**config.mk**
```make
export PLATFORM = ihp-sg13g2
export DESIGN_NAME = input_debounce
export DESIGN_NICKNAME = d
export VERILOG_FILES = /design/src/rtl/input_debounce.sv
export SDC_FILE = /design/constraint.sdc
export NUM_CORES = 1
export LEC_CHECK = 0
export BUFFER_PORTS_ARGS = -buffer_cell sg13g2_buf_2
export CORE_MARGIN = 22
export CORE_UTILIZATION = 57
export CTS_CLUSTER_SIZE = 8
export DETAILED_ROUTE_END_ITERATION = 10
export HOLD_SLACK_MARGIN = 0.05
export PLACE_DENSITY = 0.91
export SYNTH_ARGS = -nofsm -noshare
export SYNTH_HDL_FRONTEND = slang
export SYNTH_SLANG_ARGS = --single-unit
```
**constraint.sdc**
```tcl
create_clock -name clk -period 1.28 [get_ports clk]
set_input_delay 0.192 -clock clk [delete_from_list [all_inputs] [get_ports clk]]
set_output_delay 0.192 -clock clk [all_outputs]
set_load 0.05 [all_outputs]
```
**src/rtl/input_debounce.sv**
```systemverilog
// input_debounce: multi-channel synchroniser, debouncer and edge/flag reporter.
// Each channel runs an independent stable-cycle counter. A new level is accepted
// only after the synchronised input has differed from the current level for
// DEBOUNCE_CYCLES consecutive enabled cycles.
module input_debounce #(
    parameter int WIDTH           = 4,
    parameter int SYNC_STAGES     = 2,
    parameter int DEBOUNCE_CYCLES = 16,
    parameter bit RESET_VAL       = 1'b0
) (
    input  logic             clk,
    input  logic             rst,
    input  logic             en,
    input  logic [WIDTH-1:0] in,
    input  logic [WIDTH-1:0] clr_flags,
    output logic [WIDTH-1:0] level_out,
    output logic [WIDTH-1:0] rise,
    output logic [WIDTH-1:0] fall,
    output logic [WIDTH-1:0] flags
);

    localparam int               CNT_W    = $clog2(DEBOUNCE_CYCLES + 1);
    localparam logic [CNT_W-1:0] CNT_LAST = CNT_W'(DEBOUNCE_CYCLES - 1);

    typedef enum logic {
        ST_STABLE  = 1'b0,
        ST_PENDING = 1'b1
    } chan_state_t;

    logic [WIDTH-1:0] sync_q [SYNC_STAGES];
    logic [WIDTH-1:0] s;
    logic [CNT_W-1:0] cnt_q  [WIDTH];
    logic [CNT_W-1:0] cnt_d  [WIDTH];
    chan_state_t      state  [WIDTH];
    logic [WIDTH-1:0] level_d;
    logic [WIDTH-1:0] rise_d;
    logic [WIDTH-1:0] fall_d;

    // Counter step that wraps to zero at the acceptance point, so the count
    // can never pass DEBOUNCE_CYCLES-1.
    function automatic logic [CNT_W-1:0] cnt_inc(input logic [CNT_W-1:0] c);
        if (c == CNT_LAST)
            return '0;
        return c + CNT_W'(1);
    endfunction

    // Plain flop chain per channel; the last stage is the clean sample s.
    always_ff @(posedge clk) begin
        if (rst) begin
            for (int k = 0; k < SYNC_STAGES; k++)
                sync_q[k] <= {WIDTH{RESET_VAL}};
        end else begin
            sync_q[0] <= in;
            for (int k = 1; k < SYNC_STAGES; k++)
                sync_q[k] <= sync_q[k-1];
        end
    end

    assign s = sync_q[SYNC_STAGES-1];

    // Per-channel next state: clear when stable, count while pending, accept at the last count.
    always_comb begin
        level_d = level_out;
        rise_d  = '0;
        fall_d  = '0;
        for (int i = 0; i < WIDTH; i++) begin
            state[i] = ST_STABLE;
            cnt_d[i] = '0;
        end
        for (int i = 0; i < WIDTH; i++) begin
            state[i] = (s[i] != level_out[i]) ? ST_PENDING : ST_STABLE;
            case (state[i])
                ST_STABLE: begin
                    cnt_d[i] = '0;
                end
                ST_PENDING: begin
                    // With en low the counter stays cleared, so a full window
                    // is required again once enable returns.
                    if (en) begin
                        if (cnt_q[i] == CNT_LAST) begin
                            level_d[i] = s[i];
                            rise_d[i]  = s[i];
                            fall_d[i]  = ~s[i];
                            cnt_d[i]   = '0;
                        end else begin
                            cnt_d[i] = cnt_inc(cnt_q[i]);
                        end
                    end
                end
                default: begin
                    cnt_d[i] = '0;
                end
            endcase
        end
    end

    // Counters, accepted level and the single-cycle edge pulses.
    always_ff @(posedge clk) begin
        if (rst) begin
            level_out <= {WIDTH{RESET_VAL}};
            rise      <= '0;
            fall      <= '0;
            for (int i = 0; i < WIDTH; i++)
                cnt_q[i] <= '0;
        end else begin
            level_out <= level_d;
            rise      <= rise_d;
            fall      <= fall_d;
            for (int i = 0; i < WIDTH; i++)
                cnt_q[i] <= cnt_d[i];
        end
    end

    // Sticky change flags; a new edge wins over a simultaneous clear.
    always_ff @(posedge clk) begin
        if (rst)
            flags <= '0;
        else
            flags <= (flags & ~clr_flags) | rise | fall;
    end

endmodule

```
**ihp-sg13g2_excerpts/config.mk**
```make
# Some lines of ihp-sg13g2/config.mk
# A value set with ?= is a default, which the design's own settings replace.
export DONT_USE_CELLS += \
sg13g2_lgcp_1 \
sg13g2_sighold \
sg13g2_slgcp_1 \
sg13g2_dfrbp_2
export CORE_MARGIN ?= 17.5
export PLACE_DENSITY ?= 0.65
export MIN_ROUTING_LAYER    ?= Metal2
export MAX_ROUTING_LAYER    ?= Metal5
```
**ihp-sg13g2_excerpts/tech.lef**
```lef
# Some lines of ihp-sg13g2/lef/sg13g2_tech.lef
LAYER Metal1
  TYPE ROUTING ;
  DIRECTION HORIZONTAL ;
  PITCH 0.42 ;
  WIDTH 0.16 ;
END Metal1
LAYER Metal2
  TYPE ROUTING ;
  DIRECTION VERTICAL ;
  PITCH 0.48 ;
  WIDTH 0.20 ;
END Metal2
LAYER Metal3
  TYPE ROUTING ;
  DIRECTION HORIZONTAL ;
  PITCH 0.42 ;
  WIDTH 0.20 ;
END Metal3
LAYER Metal4
  TYPE ROUTING ;
  DIRECTION VERTICAL ;
  PITCH 0.48 ;
  WIDTH 0.20 ;
END Metal4
LAYER Metal5
  TYPE ROUTING ;
  DIRECTION HORIZONTAL ;
  PITCH 0.42 ;
  WIDTH 0.20 ;
END Metal5
# Some lines of ihp-sg13g2/lef/sg13g2_stdcell.lef
SITE CoreSite
  CLASS CORE ;
  SIZE 0.48 BY 3.78 ;
END CoreSite
```
**ihp-sg13g2_excerpts/setRC.tcl**
```tcl
# Some lines of ihp-sg13g2/setRC.tcl
# Resistance in kohm and capacitance in pF, per um of wire. Final timing uses extracted values instead.
set_layer_rc -layer Metal2 -resistance 2.53519E-03 -capacitance 1.69121E-04
set_layer_rc -layer Metal3 -resistance 1.54329E-03 -capacitance 1.82832E-04
set_layer_rc -layer Metal4 -resistance 6.31424E-04 -capacitance 1.66454E-04
set_layer_rc -layer Metal5 -resistance 6.84051E-04 -capacitance 8.57431E-05
set_wire_rc -signal -resistance 2.07259E-03 -capacitance 1.73072E-04
set_wire_rc -clock -resistance 2.48603E-03 -capacitance 1.44812E-04
```
**ihp-sg13g2_excerpts/cells.lib**
```liberty
/* Parts of the Liberty data used for synthesis and timing (excerpt, values as in the source). It
   holds, for a selection of cell families, the type with the most instances after synthesis of the
   first run. Some cells of the worst setup path after synthesis of the first run are included. Some
   of that path's arcs have their delay table, with only the index points near the path's slews and
   loads. Of an arc's conditions, only those that set its delay on the path are kept. Other cells,
   attributes and tables are omitted. */
/* ihp-sg13g2/lib/sg13g2_stdcell_typ_1p20V_25C.lib */
library (sg13g2_stdcell_typ_1p20V_25C) {
  delay_model : table_lookup;
  capacitive_load_unit (1,pf);
  leakage_power_unit : "1pW";
  time_unit : "1ns";
  voltage_unit : "1V";
  input_threshold_pct_fall : 50;
  input_threshold_pct_rise : 50;
  nom_temperature : 25;
  nom_voltage : 1.2;
  output_threshold_pct_fall : 50;
  output_threshold_pct_rise : 50;
  slew_lower_threshold_pct_fall : 20;
  slew_lower_threshold_pct_rise : 20;
  slew_upper_threshold_pct_fall : 80;
  slew_upper_threshold_pct_rise : 80;
  operating_conditions (sg13g2_stdcell_typ_1p20V_25C) {
    process : 1;
    temperature : 25;
    voltage : 1.2;
  }
  lu_table_template (TIMING_DELAY_7x7ds1) {
    variable_1 : input_net_transition;
    variable_2 : total_output_net_capacitance;
  }
  cell (sg13g2_dfrbpq_1) {
    area : 48.9888;
    cell_leakage_power : 510.516;
    pin (Q) {
      direction : "output";
      function : "IQ";
      timing () {
        related_pin : "CLK";
        timing_sense : non_unate;
        timing_type : rising_edge;
        cell_rise (TIMING_DELAY_7x7ds1) {
          index_1 ("0.0186, 0.0966, 0.174");
          index_2 ("0.039, 0.0648");
          values ( \
            "0.264872, 0.336742", \
            "0.303134, 0.374646", \
            "0.328671, 0.400172" \
          );
        }
      }
    }
    pin (CLK) {
      direction : "input";
      capacitance : 0.00276968;
    }
    pin (D) {
      direction : "input";
      capacitance : 0.00141962;
    }
    pin (RESET_B) {
      direction : "input";
      capacitance : 0.00508666;
    }
    ff (IQ,IQN) {
      clear : "RESET_B'";
      clocked_on : "CLK";
      next_state : "D";
    }
  }
  cell (sg13g2_inv_1) {
    area : 5.4432;
    cell_leakage_power : 63.0032;
    pin (Y) {
      direction : "output";
      function : "!(A)";
    }
    pin (A) {
      direction : "input";
      capacitance : 0.00286745;
    }
  }
  cell (sg13g2_mux2_1) {
    area : 18.144;
    cell_leakage_power : 246.339;
    pin (X) {
      direction : "output";
      function : "(!S*A0)+(S*A1)";
    }
    pin (A0) {
      direction : "input";
      capacitance : 0.00278055;
    }
    pin (A1) {
      direction : "input";
      capacitance : 0.00288461;
    }
    pin (S) {
      direction : "input";
      capacitance : 0.00505031;
    }
  }
  cell (sg13g2_nand2_2) {
    area : 10.8864;
    pin (Y) {
      direction : "output";
      function : "!(A*B)";
      timing () {
        related_pin : "B";
        timing_sense : negative_unate;
        timing_type : combinational;
        cell_fall (TIMING_DELAY_7x7ds1) {
          index_1 ("0.0966, 0.174");
          index_2 ("0.001, 0.0468");
          values ( \
            "0.0573555, 0.170153", \
            "0.0707263, 0.201703" \
          );
        }
      }
    }
    pin (A) {
      direction : "input";
      capacitance : 0.00559162;
    }
    pin (B) {
      direction : "input";
      capacitance : 0.00571313;
    }
  }
  cell (sg13g2_nor2_1) {
    area : 7.2576;
    cell_leakage_power : 82.9235;
    pin (Y) {
      direction : "output";
      function : "!(A+B)";
    }
    pin (A) {
      direction : "input";
      capacitance : 0.00304068;
    }
    pin (B) {
      direction : "input";
      capacitance : 0.00291906;
    }
  }
  cell (sg13g2_nor4_1) {
    area : 10.8864;
    pin (Y) {
      direction : "output";
      function : "!(A+B+C+D)";
      timing () {
        related_pin : "C";
        timing_sense : negative_unate;
        timing_type : combinational;
        cell_rise (TIMING_DELAY_7x7ds1) {
          index_1 ("0.0186, 0.0966, 0.174");
          index_2 ("0.001, 0.0234");
          values ( \
            "0.0976314, 0.364548", \
            "0.121566, 0.390387", \
            "0.138547, 0.414868" \
          );
        }
      }
    }
    pin (A) {
      direction : "input";
      capacitance : 0.00298675;
    }
    pin (B) {
      direction : "input";
      capacitance : 0.003003;
    }
    pin (C) {
      direction : "input";
      capacitance : 0.00297233;
    }
    pin (D) {
      direction : "input";
      capacitance : 0.00283259;
    }
  }
  cell (sg13g2_xor2_1) {
    area : 14.5152;
    cell_leakage_power : 184.817;
    pin (X) {
      direction : "output";
      function : "(A^B)";
      timing () {
        related_pin : "A";
        timing_sense : positive_unate;
        timing_type : combinational;
        when : "!B";
        cell_rise (TIMING_DELAY_7x7ds1) {
          index_1 ("0.0966, 0.174, 0.3294");
          index_2 ("0.001, 0.0234, 0.039");
          values ( \
            "0.108702, 0.241829, 0.332504", \
            "0.133612, 0.266107, 0.356604", \
            "0.170334, 0.302101, 0.392365" \
          );
        }
      }
    }
    pin (A) {
      direction : "input";
      capacitance : 0.00574527;
    }
    pin (B) {
      direction : "input";
      capacitance : 0.00513561;
    }
  }
}
```
Word level (Yosys, flattened, before mapping) --
Memory sizes are Yosys's and may differ from the RTL's. Cells that the tools add are included.
Word-level totals: register bits 16, memory bits (writable) 28, input bits 11, output and inout bits 16, memories kept 2
Memories:
- cnt_q | depth 4, width 5, rd ports 4, clocked after Yosys merged registers in 0, wr ports 4, RTL line 32 | logic [CNT_W-1:0] cnt_q [WIDTH];
- sync_q | depth 2, width 4, rd ports 2, clocked after Yosys merged registers in 0, wr ports 2, RTL line 30 | logic [WIDTH-1:0] sync_q [SYNC_STAGES];
Cells by class: add/subtract/negate cells 4, equality and inequality tests 8, multiplexer cells 41, bitwise logic cells 23, reductions and logical operators 8
Operators with widths (number):
- $mux W5 | 16
- $pmux W5 S2 | 4
- $add A5 B1 Y5 const B | 4
- $eq A5 B4 Y1 const B | 4
- $mux W1 | 19
- $reduce_or A4 Y1 | 4
- $not A1 Y1 | 13
- $reduce_and A3 Y1 | 4
- $mux W4 | 2
- $or A4 B4 Y4 | 2
- $or A1 B1 Y1 | 6
- $and A4 B4 Y4 | 1
- $ne A1 B1 Y1 | 4
- $not A4 Y4 | 1

Logic depth before layout (Yosys ltp) --
Gate-level depths: netlist of the first run.
depth after elaboration 9, depth in mapped cells 3, depth with buffers taken out 3

Least setup slack after synthesis of the first run --
OpenSTA, ideal clock, no wires.
path type flip-flop to flip-flop, from reg level_out[2], to reg fall[2], setup time 0.144 ns, arrival 0.730 ns, required time 1.136 ns, setup slack 0.406 ns, stages on the path, launching flop included 4, buffers on the path 0, period minus slack after synthesis 0.874 ns, cells stage by stage dfrbpq_1 > xor2_1 > nand2_2 > nor4_1
On the way: longest elaborated chain between the ends 4
Ends and longest elaborated chain:
- start: declaration | RTL line 16 | output logic [WIDTH-1:0] level_out,
- start signal: assignment | RTL line 100 | level_out <= {WIDTH{RESET_VAL}};
- start signal: assignment | RTL line 106 | level_out <= level_d;
- $ne A1 B1 Y1 | RTL line 71 | state[i] = (s[i] != level_out[i]) ? ST_PENDING : ST_STABLE;
- $mux W1 | RTL line 71
- $not A1 Y1 (no source line)
- $reduce_or A4 Y1 (no source line)
- end signal: assignment | RTL line 108 | fall <= fall_d;
- end: declaration | RTL line 18 | output logic [WIDTH-1:0] fall,
No other way between the ends. A chain may end at the register's enable or synchronous reset.

Cells and area after synthesis of the first run, for the excerpt's cell types --
Cells by type:
- dfrbpq_1 | number 44, area 2155.5 um^2
- nor2_1 | number 24, area 174.2 um^2
- xor2_1 | number 12, area 174.2 um^2
- nor4_1 | number 8, area 87.1 um^2
- inv_1 | number 5, area 27.2 um^2
- mux2_1 | number 4, area 72.6 um^2
- nand2_2 | number 4, area 43.5 um^2
- other types (14) | number 48, area 486.3 um^2
- all cells | number 149, area 3220.6 um^2

Cell delays on the worst setup path before layout of the first run --
OpenSTA, ideal clock, no wires.
Launch: path type flip-flop to flip-flop, launch clock arrival 0.0000 ns
Arc by arc:
- dfrbpq_1 | pins CLK -> Q, edge in and out rise -> rise, input transition 0.0000 ns, fanout 3, load 0.0581 pF, arc delay 0.3090 ns, arrival at the output 0.3090 ns
- xor2_1 | pins A -> X, edge in and out rise -> rise, input transition 0.2422 ns, fanout 2, load 0.0085 pF, arc delay 0.1939 ns, arrival at the output 0.5030 ns
- nand2_2 | pins B -> Y, edge in and out rise -> fall, input transition 0.1171 ns, fanout 6, load 0.0180 pF, arc delay 0.1045 ns, arrival at the output 0.6074 ns
- nor4_1 | pins C -> Y, edge in and out fall -> rise, input transition 0.0851 ns, fanout 1, load 0.0014 pF, arc delay 0.1230 ns, arrival at the output 0.7304 ns
End of the path: arrival 0.7304 ns, required time 1.1363 ns, setup slack 0.4059 ns

==> run_results.csv, run 1 <==
group,metric,value,unit
min_path,hold_class,"input pin to flop",
global_routing,grt_start_max_net_pins,9,
synth,synth_top_area_frac,0.669,
synth,synth-main-ff-cell,"dfrbpq_1",
route,drc,0,
cells_and_area,final_util,0.729,
route,num_vias,1145,
cells_and_area,layout.nets,240,
route,wirelength_metal2,2.34,mm
clock_tree,cts_sinks,44,
placement,hpwl,3.39,mm
global_routing,grt_pass1_wl,7.06,mm
global_routing,antenna_found_initial,0,
floorplan,dieArea,14200,µm²
timing,clock_skew,0.00447,ns
synth,synthCells,149,
power,leakage,0.113,µW
floorplan,taps,0,
synth,syn_area,3220,µm²
clock_tree,cts_setup_buffers,0,
placement,gp_congestion,0.520,
global_routing,grt.metal4_usage,0.00304,
placement,dpl_cell_area,3770,µm²
critical_path,critPathCaptureType,"flop",
floorplan,floorplan.initialDensity,0.599,
synth,seq_area_frac_synth,0.669,
global_routing,busiest_layer,"Metal2",
critical_path,arrival,1.04,ns
critical_path,worstPathMaxFanout,5,
clock_tree,cts_buffer_depth,2,
critical_path,critical_path_class,"flop to flop",
floorplan,io_pins,27,
route,vias_per_cell,4.96,
min_path,min-delay-start,"in[2]",
route,metal4_length,146,µm
cells_and_area,design_area,3920,µm²
cells_and_area,syn_to_final_growth,21.7,%
synth,ys_types,21,
floorplan,fp.dieH,119,µm
timing,tightest_slew,0.239,ns
job,max_cap_violations,0,
timing,setup-tns-final,0,ns
critical_path,reg2reg_from,"cnt_q[0][0]$_SDFF_PP0_",
clock_tree,cts_max_level,3,
timing,setup_viol,0,
clock_tree,clkLatencyLatePin,0.22,ns
placement,io_buffers,26,
clock_tree,post_cts_resized,0,
clock_tree,cts_tree,"built",
power,power.density,634,nW/µm²
clock_tree,cts.clk_slew.worst_paths,0.04,ns
critical_path,cp_data_required_time,1.38,ns
clock_tree,numCtsBuffers,9,
synth,synth_commonest_cells,"44 x dfrbpq_1, 24 x nor2_1, 12 x nor2b_1, 12 x xor2_1, 8 x nor4_1",
synth,yosys.area.top_type,"dfrbpq_1",
cells_and_area,drive_gt1_frac,0.182,
synth,yosysMostFrequentCell,"dfrbpq_1",
floorplan,coreArea,5380,µm²
synth,synth_area_per_cell,21.6,µm²
floorplan,row_count,19,
clock_tree,cts_hold_buf,0,
cells_and_area,diodes,0,
power,finalPower,2490,µW
timing,fin_crit,0.938,ns
route,ant_nets,0,
timing,maxSlewHeadroom,0.905,
route,drt_iter0_drc,43,
timing,worst_hold_slack,0.122,ns
timing,hold_viol_final,0,
clock_tree,clockRootBuffer,"buf_4",
route,wl,4.40,mm
floorplan,die_w,119,µm
critical_path,start_kind,"flop",
global_routing,metal3_usage,0.0706,
route,wl_per_cell,19.0,µm
status,status,"finished clean",
synth,synth-warning-count,1,
route,wl_metal3,1.91,mm
global_routing,first_global_vias,1199,
timing,period_share,0.733,
timing,drv_fanout,0,
timing,slew_viol_final,0,
critical_path,critPathLaunch,"cnt_q[0][0]$_SDFF_PP0_",
global_routing,use_metal2,0.117,
synth,synth_seq_cells,44,
synth,synth_area_leaders,"dfrbpq_1 67%, nor2_1 5.4%, xor2_1 5.4%, nor2b_1 3.4%, nor4_1 2.7%",
timing,clock.fmax,1.07,GHz
route,firstDrtPassIters,4,
timing,rsz0062_at_grt,"false",
global_routing,track_usage,0.0460,
power,peakVddDrop,7.18,mV
global_routing,grt-ovfl-total,0,
## area by class of cell
class / count / area, µm²
clock inverters: 4 / 21.8
flip-flops and latches: 44 / 2160
repair buffers: 28 / 250
tie cells: 44 / 319
multi-input cells: 97 / 1020
inverters: 5 / 27.2
clock buffers: 9 / 131
fillers: 225 / 1460
## critical path, stage by stage (launching register included)
cell      delay [ns]
dfrbpq_1        0.24
nand4_1         0.21
nor3_1          0.18
mux2_1          0.20
## logic make-up after synthesis
kind of cell              count (synthesis)  share of synthesized area
buffers and inverters                     7                     0.0130
muxes                                     4                     0.0225
xor gates and xnor gates                 16                     0.0721
DFF                                      44                      0.669
AOI/OAI and AO/OA                         4                     0.0113
other                                     1                    0.00225
and+or+nand+nor                          73                      0.210
## state kept, by name (all words and copies together), names as in the netlist
name,cells
cnt_q,20
fall,4
flags,4
level_out,4
rise,4
sync_q,8
## power by group
| part | switching [µW] | total [µW] | internal [µW] |
|---|---|---|---|
| Sequential | 5.13 | 1870 | 1870 |
| Clock | 291 | 559 | 268 |
| Combinational | 33.9 | 54.6 | 20.7 |
## stage by stage
stage                     instances  setup WS (ns)
after detailed placement        218          0.366
final                           231          0.342
after global placement          218          0.395
after global routing            231          0.251
after CTS                       231          0.359
after floorplan                 192          0.406
## layer usage
| metal | share of wire | vias to the layer above |
|---|---|---|
| Metal2 | 0.53 | 467 |
| Metal5 | 0 | - |
| Metal4 | 0.033 | 0 |
| Metal3 | 0.43 | 22 |
| Metal1 | - | 656 |
## path summary, 6_finish.rpt
kind / to / slack [ns] / depth (start not counted)
worst min-delay path: sync_q[0][2]$_SDFF_PP0_ / 0.12 / 2
worst max register to register: level_out[0]$_SDFFE_PP0P_ / 0.34 / 3
worst max-delay path: level_out[0]$_SDFFE_PP0P_ / 0.34 / 3
worst min register to register: sync_q[0][7]$_SDFF_PP0_ / 0.27 / 1
## layout by cell type (no fill, tap or decap), drive strengths merged
| cell type | instances |
|---|---|
| tiehi | 44 |
| nor2b | 13 |
| nand4 | 4 |
| a21oi | 4 |
| nand3 | 4 |
| inv | 9 |
| nand2 | 8 |
| nor2 | 24 |
| and4 | 4 |
| nor4 | 8 |
| nor3 | 4 |
| nand2b | 4 |
| buf | 37 |
| mux2 | 4 |
| dfrbpq | 44 |
| xnor2 | 4 |
| xor2 | 12 |
Power figures use the tool's default switching activity.
==> run 2, diff against run 1 <==
Settings changed: ABC_AREA from default to 1, CORE_UTILIZATION 57 to 51, PLACE_DENSITY 0.91 to 0.85.
Clock period 1.28 ns to 0.8 ns, I/O delays scaled along.
==> run 2 against run 1 <==
Effect of this change: maximum frequency up 18%; setup slack got worse by 0.34 ns; cell count is 29% higher; combinational power grew 110%; design area up 16%; clock skew increased by 0.0021 ns; critical path type unchanged; count of clock-buffer cells in the layout grew 2; global-route usage is essentially flat; first-iteration DRC count grew 49%; register-to-register slack worse by 0.34 ns; highest routed layer is now Metal5.
==> run_results.csv, run 2 <==
group,metric,value,unit
status,status,"finished clean",
clock_tree,numCtsBuffers,9,
timing,setup-tns-final,0,ns
floorplan,coreArea,6520,µm²
timing,setup_viol,0,
synth,yosysMostFrequentCell,"dfrbpq_1",
power,leakage,0.149,µW
synth,synth_top_area_frac,0.619,
clock_tree,cts.clk_slew.worst_paths,0.05,ns
synth,synth_seq_cells,44,
synth,synth_compound_area_frac,0.0182,
critical_path,reg2reg_from,"cnt_q[0][2]$_SDFF_PP0_",
route,vias_per_cell,4.72,
synth,synth_area_leaders,"dfrbpq_1 62%, nor3_2 7.5%, nor2_1 4.6%, nand2_1 4.4%, nand2_2 3.4%",
timing,tightest_slew,0.186,ns
critical_path,critical_path_class,"flop to flop",
critical_path,crit_chain,"nand3_1, buf_1, nor2_2, nand2_2, nand2_2, nor3_2",
synth,synth_mux_area_frac,0,
cells_and_area,layout.nets,306,
synth,synth-warning-count,1,
clock_tree,cts_max_level,3,
min_path,hold_class,"input pin to flop",
clock_tree,clockRootBuffer,"buf_4",
floorplan,io_pins,27,
route,firstDrtPassIters,4,
synth,synthCells,188,
power,finalPower,4060,µW
synth,syn_area,3480,µm²
global_routing,track_usage,0.0462,
critical_path,worstPathMaxFanout,3,
power,power.density,893,nW/µm²
synth,seq_area_frac_synth,0.619,
floorplan,floorplan.initialDensity,0.534,
cells_and_area,final_common_cell,"tiehi",
route,drc,0,
clock_tree,cts_buffer_depth,2,
global_routing,grt-ovfl-total,0,
timing,drv_fanout,0,
route,num_vias,1412,
synth,synth_comb_area_leader,"simple AND/OR/NAND/NOR gates",
timing,hold_viol_final,0,
placement,gp_congestion,0.486,
clock_tree,cts_tree,"built",
floorplan,taps,0,
power,peakVddDrop,7.19,mV
timing,period_share,0.998,
global_routing,grt_pass1_wl,7.97,mm
placement,hpwl,3.87,mm
cells_and_area,largest_reg_flops,20,
floorplan,fp.dieH,127,µm
cells_and_area,final_cell_mix,"44 x tiehi, 31 x dfrbpq_1, 27 x buf_1",
timing,fin_crit,0.798,ns
critical_path,critPathCaptureType,"flop",
synth,synth_commonest_cells,"44 x dfrbpq_1, 22 x nor2_1, 21 x nand2_1",
timing,maxSlewHeadroom,0.926,
critical_path,arrival,0.91,ns
cells_and_area,drive_gt1_frac,0.318,
min_path,min-delay-start,"clr_flags[3]",
synth,synth-main-ff-cell,"dfrbpq_1",
timing,slew_viol_final,0,
timing,clock.fmax,1.25,GHz
cells_and_area,final_util,0.697,
route,wl_per_cell,17.8,µm
critical_path,critPathLaunch,"cnt_q[0][2]$_SDFF_PP0_",
global_routing,grt_start_max_net_pins,9,
timing,fin_ws,0.00173,ns
critical_path,slowest_stage,"dfrbpq_1",
synth,synth_area_per_cell,18.5,µm²
placement,dp_slack,0.0151,ns
global_routing,antenna_found_initial,0,
synth,yosys.area.top_type,"dfrbpq_1",
floorplan,die_w,127,µm
clock_tree,cts_sinks,44,
clock_tree,clkLatencyLatePin,0.23,ns
cells_and_area,syn_to_final_growth,30.6,%
job,max_cap_violations,0,
critical_path,path_common_cell,"nand2_2",
cells_and_area,largestRegisters,"cnt_q x20, sync_q x8",
cells_and_area,largest-register,"cnt_q",
synth,synthSimpleGateAreaFrac,0.316,
synth,synthXorXnorAreaFrac,0,
floorplan,dieArea,16000,µm²
route,ant_nets,0,
critical_path,cp_data_required_time,0.91,ns
synth,ys_types,17,
route,drt_iter0_drc,64,
route,wl,5.32,mm
placement,io_buffers,26,
critical_path,slowest_delay,0.19,ns
timing,worst_hold_slack,0.0783,ns
global_routing,first_global_vias,1385,
cells_and_area,diodes,0,
critical_path,start_kind,"flop",
timing,rsz0062_at_grt,"true",
timing,clock_skew,0.00660,ns
floorplan,row_count,21,
[run 2: cell count changes after synthesis, sizes merged, moves of 4 or more]
cell	change
nand3	+4
nand2	+24
nand4	-4
mux2	-4
nor3	+21
and4	-4
inv	+16
nor4	-8
xnor2	-4
xor2	-12
[run 2: critical path: cells and delay by family, from the launching register on]
| family | cells | cell delay [ns] |
|---|---|---|
| DFF | 1 | 0.19 |
| buffers and inverters | 1 | 0.12 |
| and+or+nand+nor | 5 | 0.37 |
[run 2: logic make-up after synthesis]
kind of cell,Yosys count
simple gates,113
flops,44
buf+inv,23
compound gates,7
other cells,1
[run 2: layout make-up]
| class | count | area (µm²) |
|---|---|---|
| flip-flops and latches | 44 | 2180 |
| fillers | 302 | 1970 |
| multi-input cells | 120 | 1230 |
| repair buffers | 55 | 526 |
| tie cells | 44 | 319 |
| clock buffers | 11 | 145 |
| inverters | 21 | 122 |
| clock inverters | 4 | 21.8 |
[run 2: repair_timing]
| action | 4_1_cts | 5_1_grt |
|---|---|---|
| endpoints found under the setup margin | 0 | 25 |
| endpoints found under the hold margin | 4 | 0 |
| resized for setup | 0 | 27 |
| hold buffers | 4 | 0 |
| setup buffers | 0 | 12 |
[run 2: worst paths after layout]
path	to	slack, ns	cells past startpoint
min reg2reg	sync_q[0][6]$_SDFF_PP0_	0.26	1
min	flags[3]$_SDFF_PP0_	0.08	3
max	cnt_q[0][1]$_SDFF_PP0_	0.002	6
max reg2reg	cnt_q[0][1]$_SDFF_PP0_	0.002	6
[run 2: where the power goes]
| group | switching, µW | total [µW] | internal (µW) |
|---|---|---|---|
| sequential | 6.74 | 3000 | 2990 |
| clock | 488 | 945 | 456 |
| combinational | 64.6 | 114 | 49.0 |
[run 2: metal layers]
metal   global-route usage  up-vias  wire (µm)
Metal1                   -      809          -
Metal2               0.123      577       3100
Metal3              0.0686       24       2090
Metal4                   0        2        123
Metal5                   0        -          2
[run 2: stage by stage]
step	std cells	area [µm²]
after floorplan	231	3800
after global placement	268	4100
after detailed placement	268	4100
after CTS	287	4330
after global routing	299	4540
final	299	4540
==> run 3, diff against run 2 <==
Settings changed: CORE_UTILIZATION 51 to 57, PLACE_DENSITY 0.85 to 0.9.
Clock period 0.8 ns to 1 ns, I/O delays scaled along.
==> run 3 against run 2 <==
Effect of this change: clock skew fell by 0.0017 ns; setup slack gained 0.16 ns; critical endpoint is now level_out[1]$_SDFFE_PP0P_; count of clock-buffer cells in the layout fell by 2.
==> run_results.csv, run 3 (synthesized netlist as in run 2, its figures left out) <==
group,metric,value,unit
route,num_vias,1325,
cells_and_area,syn_to_final_growth,20.8,%
power,peakVddDrop,5.87,mV
power,power.density,758,nW/µm²
clock_tree,post_cts_resized,0,
critical_path,start_kind,"flop",
cells_and_area,final_cell_mix,"44 x dfrbpq_1, 44 x tiehi, 26 x buf_2",
cells_and_area,largest-register,"cnt_q",
global_routing,grt_start_max_net_pins,9,
placement,gp_congestion,0.486,
timing,setup_viol,0,
cells_and_area,drive_gt1_frac,0.261,
placement,dpl.cell_count,257,
status,status,"finished clean",
clock_tree,cts_max_level,3,
global_routing,antenna_found_initial,0,
timing,setup-tns-final,0,ns
route,drc,0,
critical_path,worstPathMaxFanout,4,
cells_and_area,largestRegisters,"cnt_q x20, sync_q x8",
route,wl_metal3,1.81,mm
cells_and_area,diodes,0,
route,wl,4.84,mm
cells_and_area,fin_cells,272,
timing,worst_hold_slack,0.0722,ns
critical_path,critPathCaptureType,"flop",
timing,maxSlewHeadroom,0.927,
global_routing,grt-ovfl-total,0,
floorplan,taps,0,
critical_path,arrival,0.95,ns
clock_tree,cts_sinks,44,
critical_path,slowest_stage,"dfrbpq_1",
global_routing,track_usage,0.0521,
placement,io_buffers,26,
cells_and_area,layout.nets,281,
timing,rsz0062_at_grt,"false",
job,max_cap_violations,0,
clock_tree,cts_tree,"built",
clock_tree,cts_buffer_depth,2,
critical_path,crit_chain,"nand3_1, nor3_2, nand3_1, nand2_1",
floorplan,row_count,20,
route,metal4_length,86,µm
timing,slew_viol_final,0,
min_path,hold_class,"input pin to flop",
critical_path,cp_data_required_time,1.11,ns
power,leakage,0.127,µW
timing,tightest_slew,0.183,ns
cells_and_area,largest_reg_flops,20,
timing,hold_viol_final,0,
floorplan,fp.dieH,122,µm
power,finalPower,3190,µW
clock_tree,cts.clk_slew.worst_paths,0.05,ns
critical_path,critical_path_class,"flop to flop",
route,vias_per_cell,4.87,
floorplan,io_pins,27,
floorplan,dieArea,14900,µm²
critical_path,slowest_delay,0.21,ns
floorplan,coreArea,5880,µm²
global_routing,first_global_vias,1390,
route,wl_per_cell,17.8,µm
critical_path,path_common_cell,"nand3_1",
timing,fin_crit,0.837,ns
clock_tree,clockRootBuffer,"buf_4",
timing,clock_skew,0.00491,ns
placement,hpwl,3.85,mm
timing,clock.fmax,1.19,GHz
clock_tree,cts_setup_buffers,0,
route,ant_nets,0,
floorplan,die_w,122,µm
route,wirelength_metal2,2.93,mm
clock_tree,clkLatencyLatePin,0.23,ns
clock_tree,cts_hold_buf,0,
floorplan,floorplan.initialDensity,0.592,
global_routing,grt_pass1_wl,8.09,mm
clock_tree,numCtsBuffers,9,
timing,drv_fanout,0,
route,firstDrtPassIters,4,
timing,period_share,0.837,
route,drt_iter0_drc,52,
-- run 3: changes by cell type in the layout (fill, tap and decap cells not counted), moves of 2 or more --
cell	previous run	this run
dlygate4sd3_1	4	2
dfrbpq_1	31	44
buf_2	23	26
nor3_2	22	16
buf_8	3	0
dfrbpq_2	13	0
nor3_1	3	9
buf_1	27	1
nand2_1	16	21
nand2_2	16	11
-- run 3: layout make-up --
class / instances / area (µm²)
Inverter: 21 / 122
Clock buffer: 9 / 131
Multi-Input combinational cell: 120 / 1160
Sequential cell: 44 / 2160
Timing Repair Buffer: 30 / 290
Tie cell: 44 / 319
Fill cell: 256 / 1670
Clock inverter: 4 / 21.8
-- run 3: worst paths after layout --
kind	from	to	slack [ns]	cells past startpoint
max	cnt_q[1][0]$_SDFF_PP0_	level_out[1]$_SDFFE_PP0P_	0.16	4
min	in[1]	sync_q[0][1]$_SDFF_PP0_	0.07	2
max reg2reg	cnt_q[1][0]$_SDFF_PP0_	level_out[1]$_SDFFE_PP0P_	0.16	4
min reg2reg	sync_q[0][0]$_SDFF_PP0_	sync_q[0][4]$_SDFF_PP0_	0.26	1
-- run 3: per-layer routing --
metal / share of wire / vias to the layer above / track usage
Metal2: 0.60 / 550 / 0.147
Metal3: 0.37 / 21 / 0.0715
Metal1: - / 752 / -
Metal4: 0.018 / 2 / 0
Metal5: 0.0025 / - / 0
-- run 3: where the power goes --
part / switching [µW] / internal [µW] / total [µW]
Sequential: 6.76 / 2390 / 2400
Combinational: 46.2 / 31.4 / 77.6
Clock: 370 / 342 / 713
Total: 423 / 2770 / 3190
-- run 3: critical path: cells and delay by family (launching register included) --
kind,cells,cell delay [ns]
flops,1,0.21
simple gates,4,0.51
-- run 3: through the flow --
stage	setup slack, ns	cell area [µm²]	util
floorplan	0.145	3790	-
global placement	0.160	4020	0.684
detailed placement	0.123	4020	0.684
CTS	0.177	4170	0.710
global route	0.100	4200	0.715
finish	0.163	4200	0.715
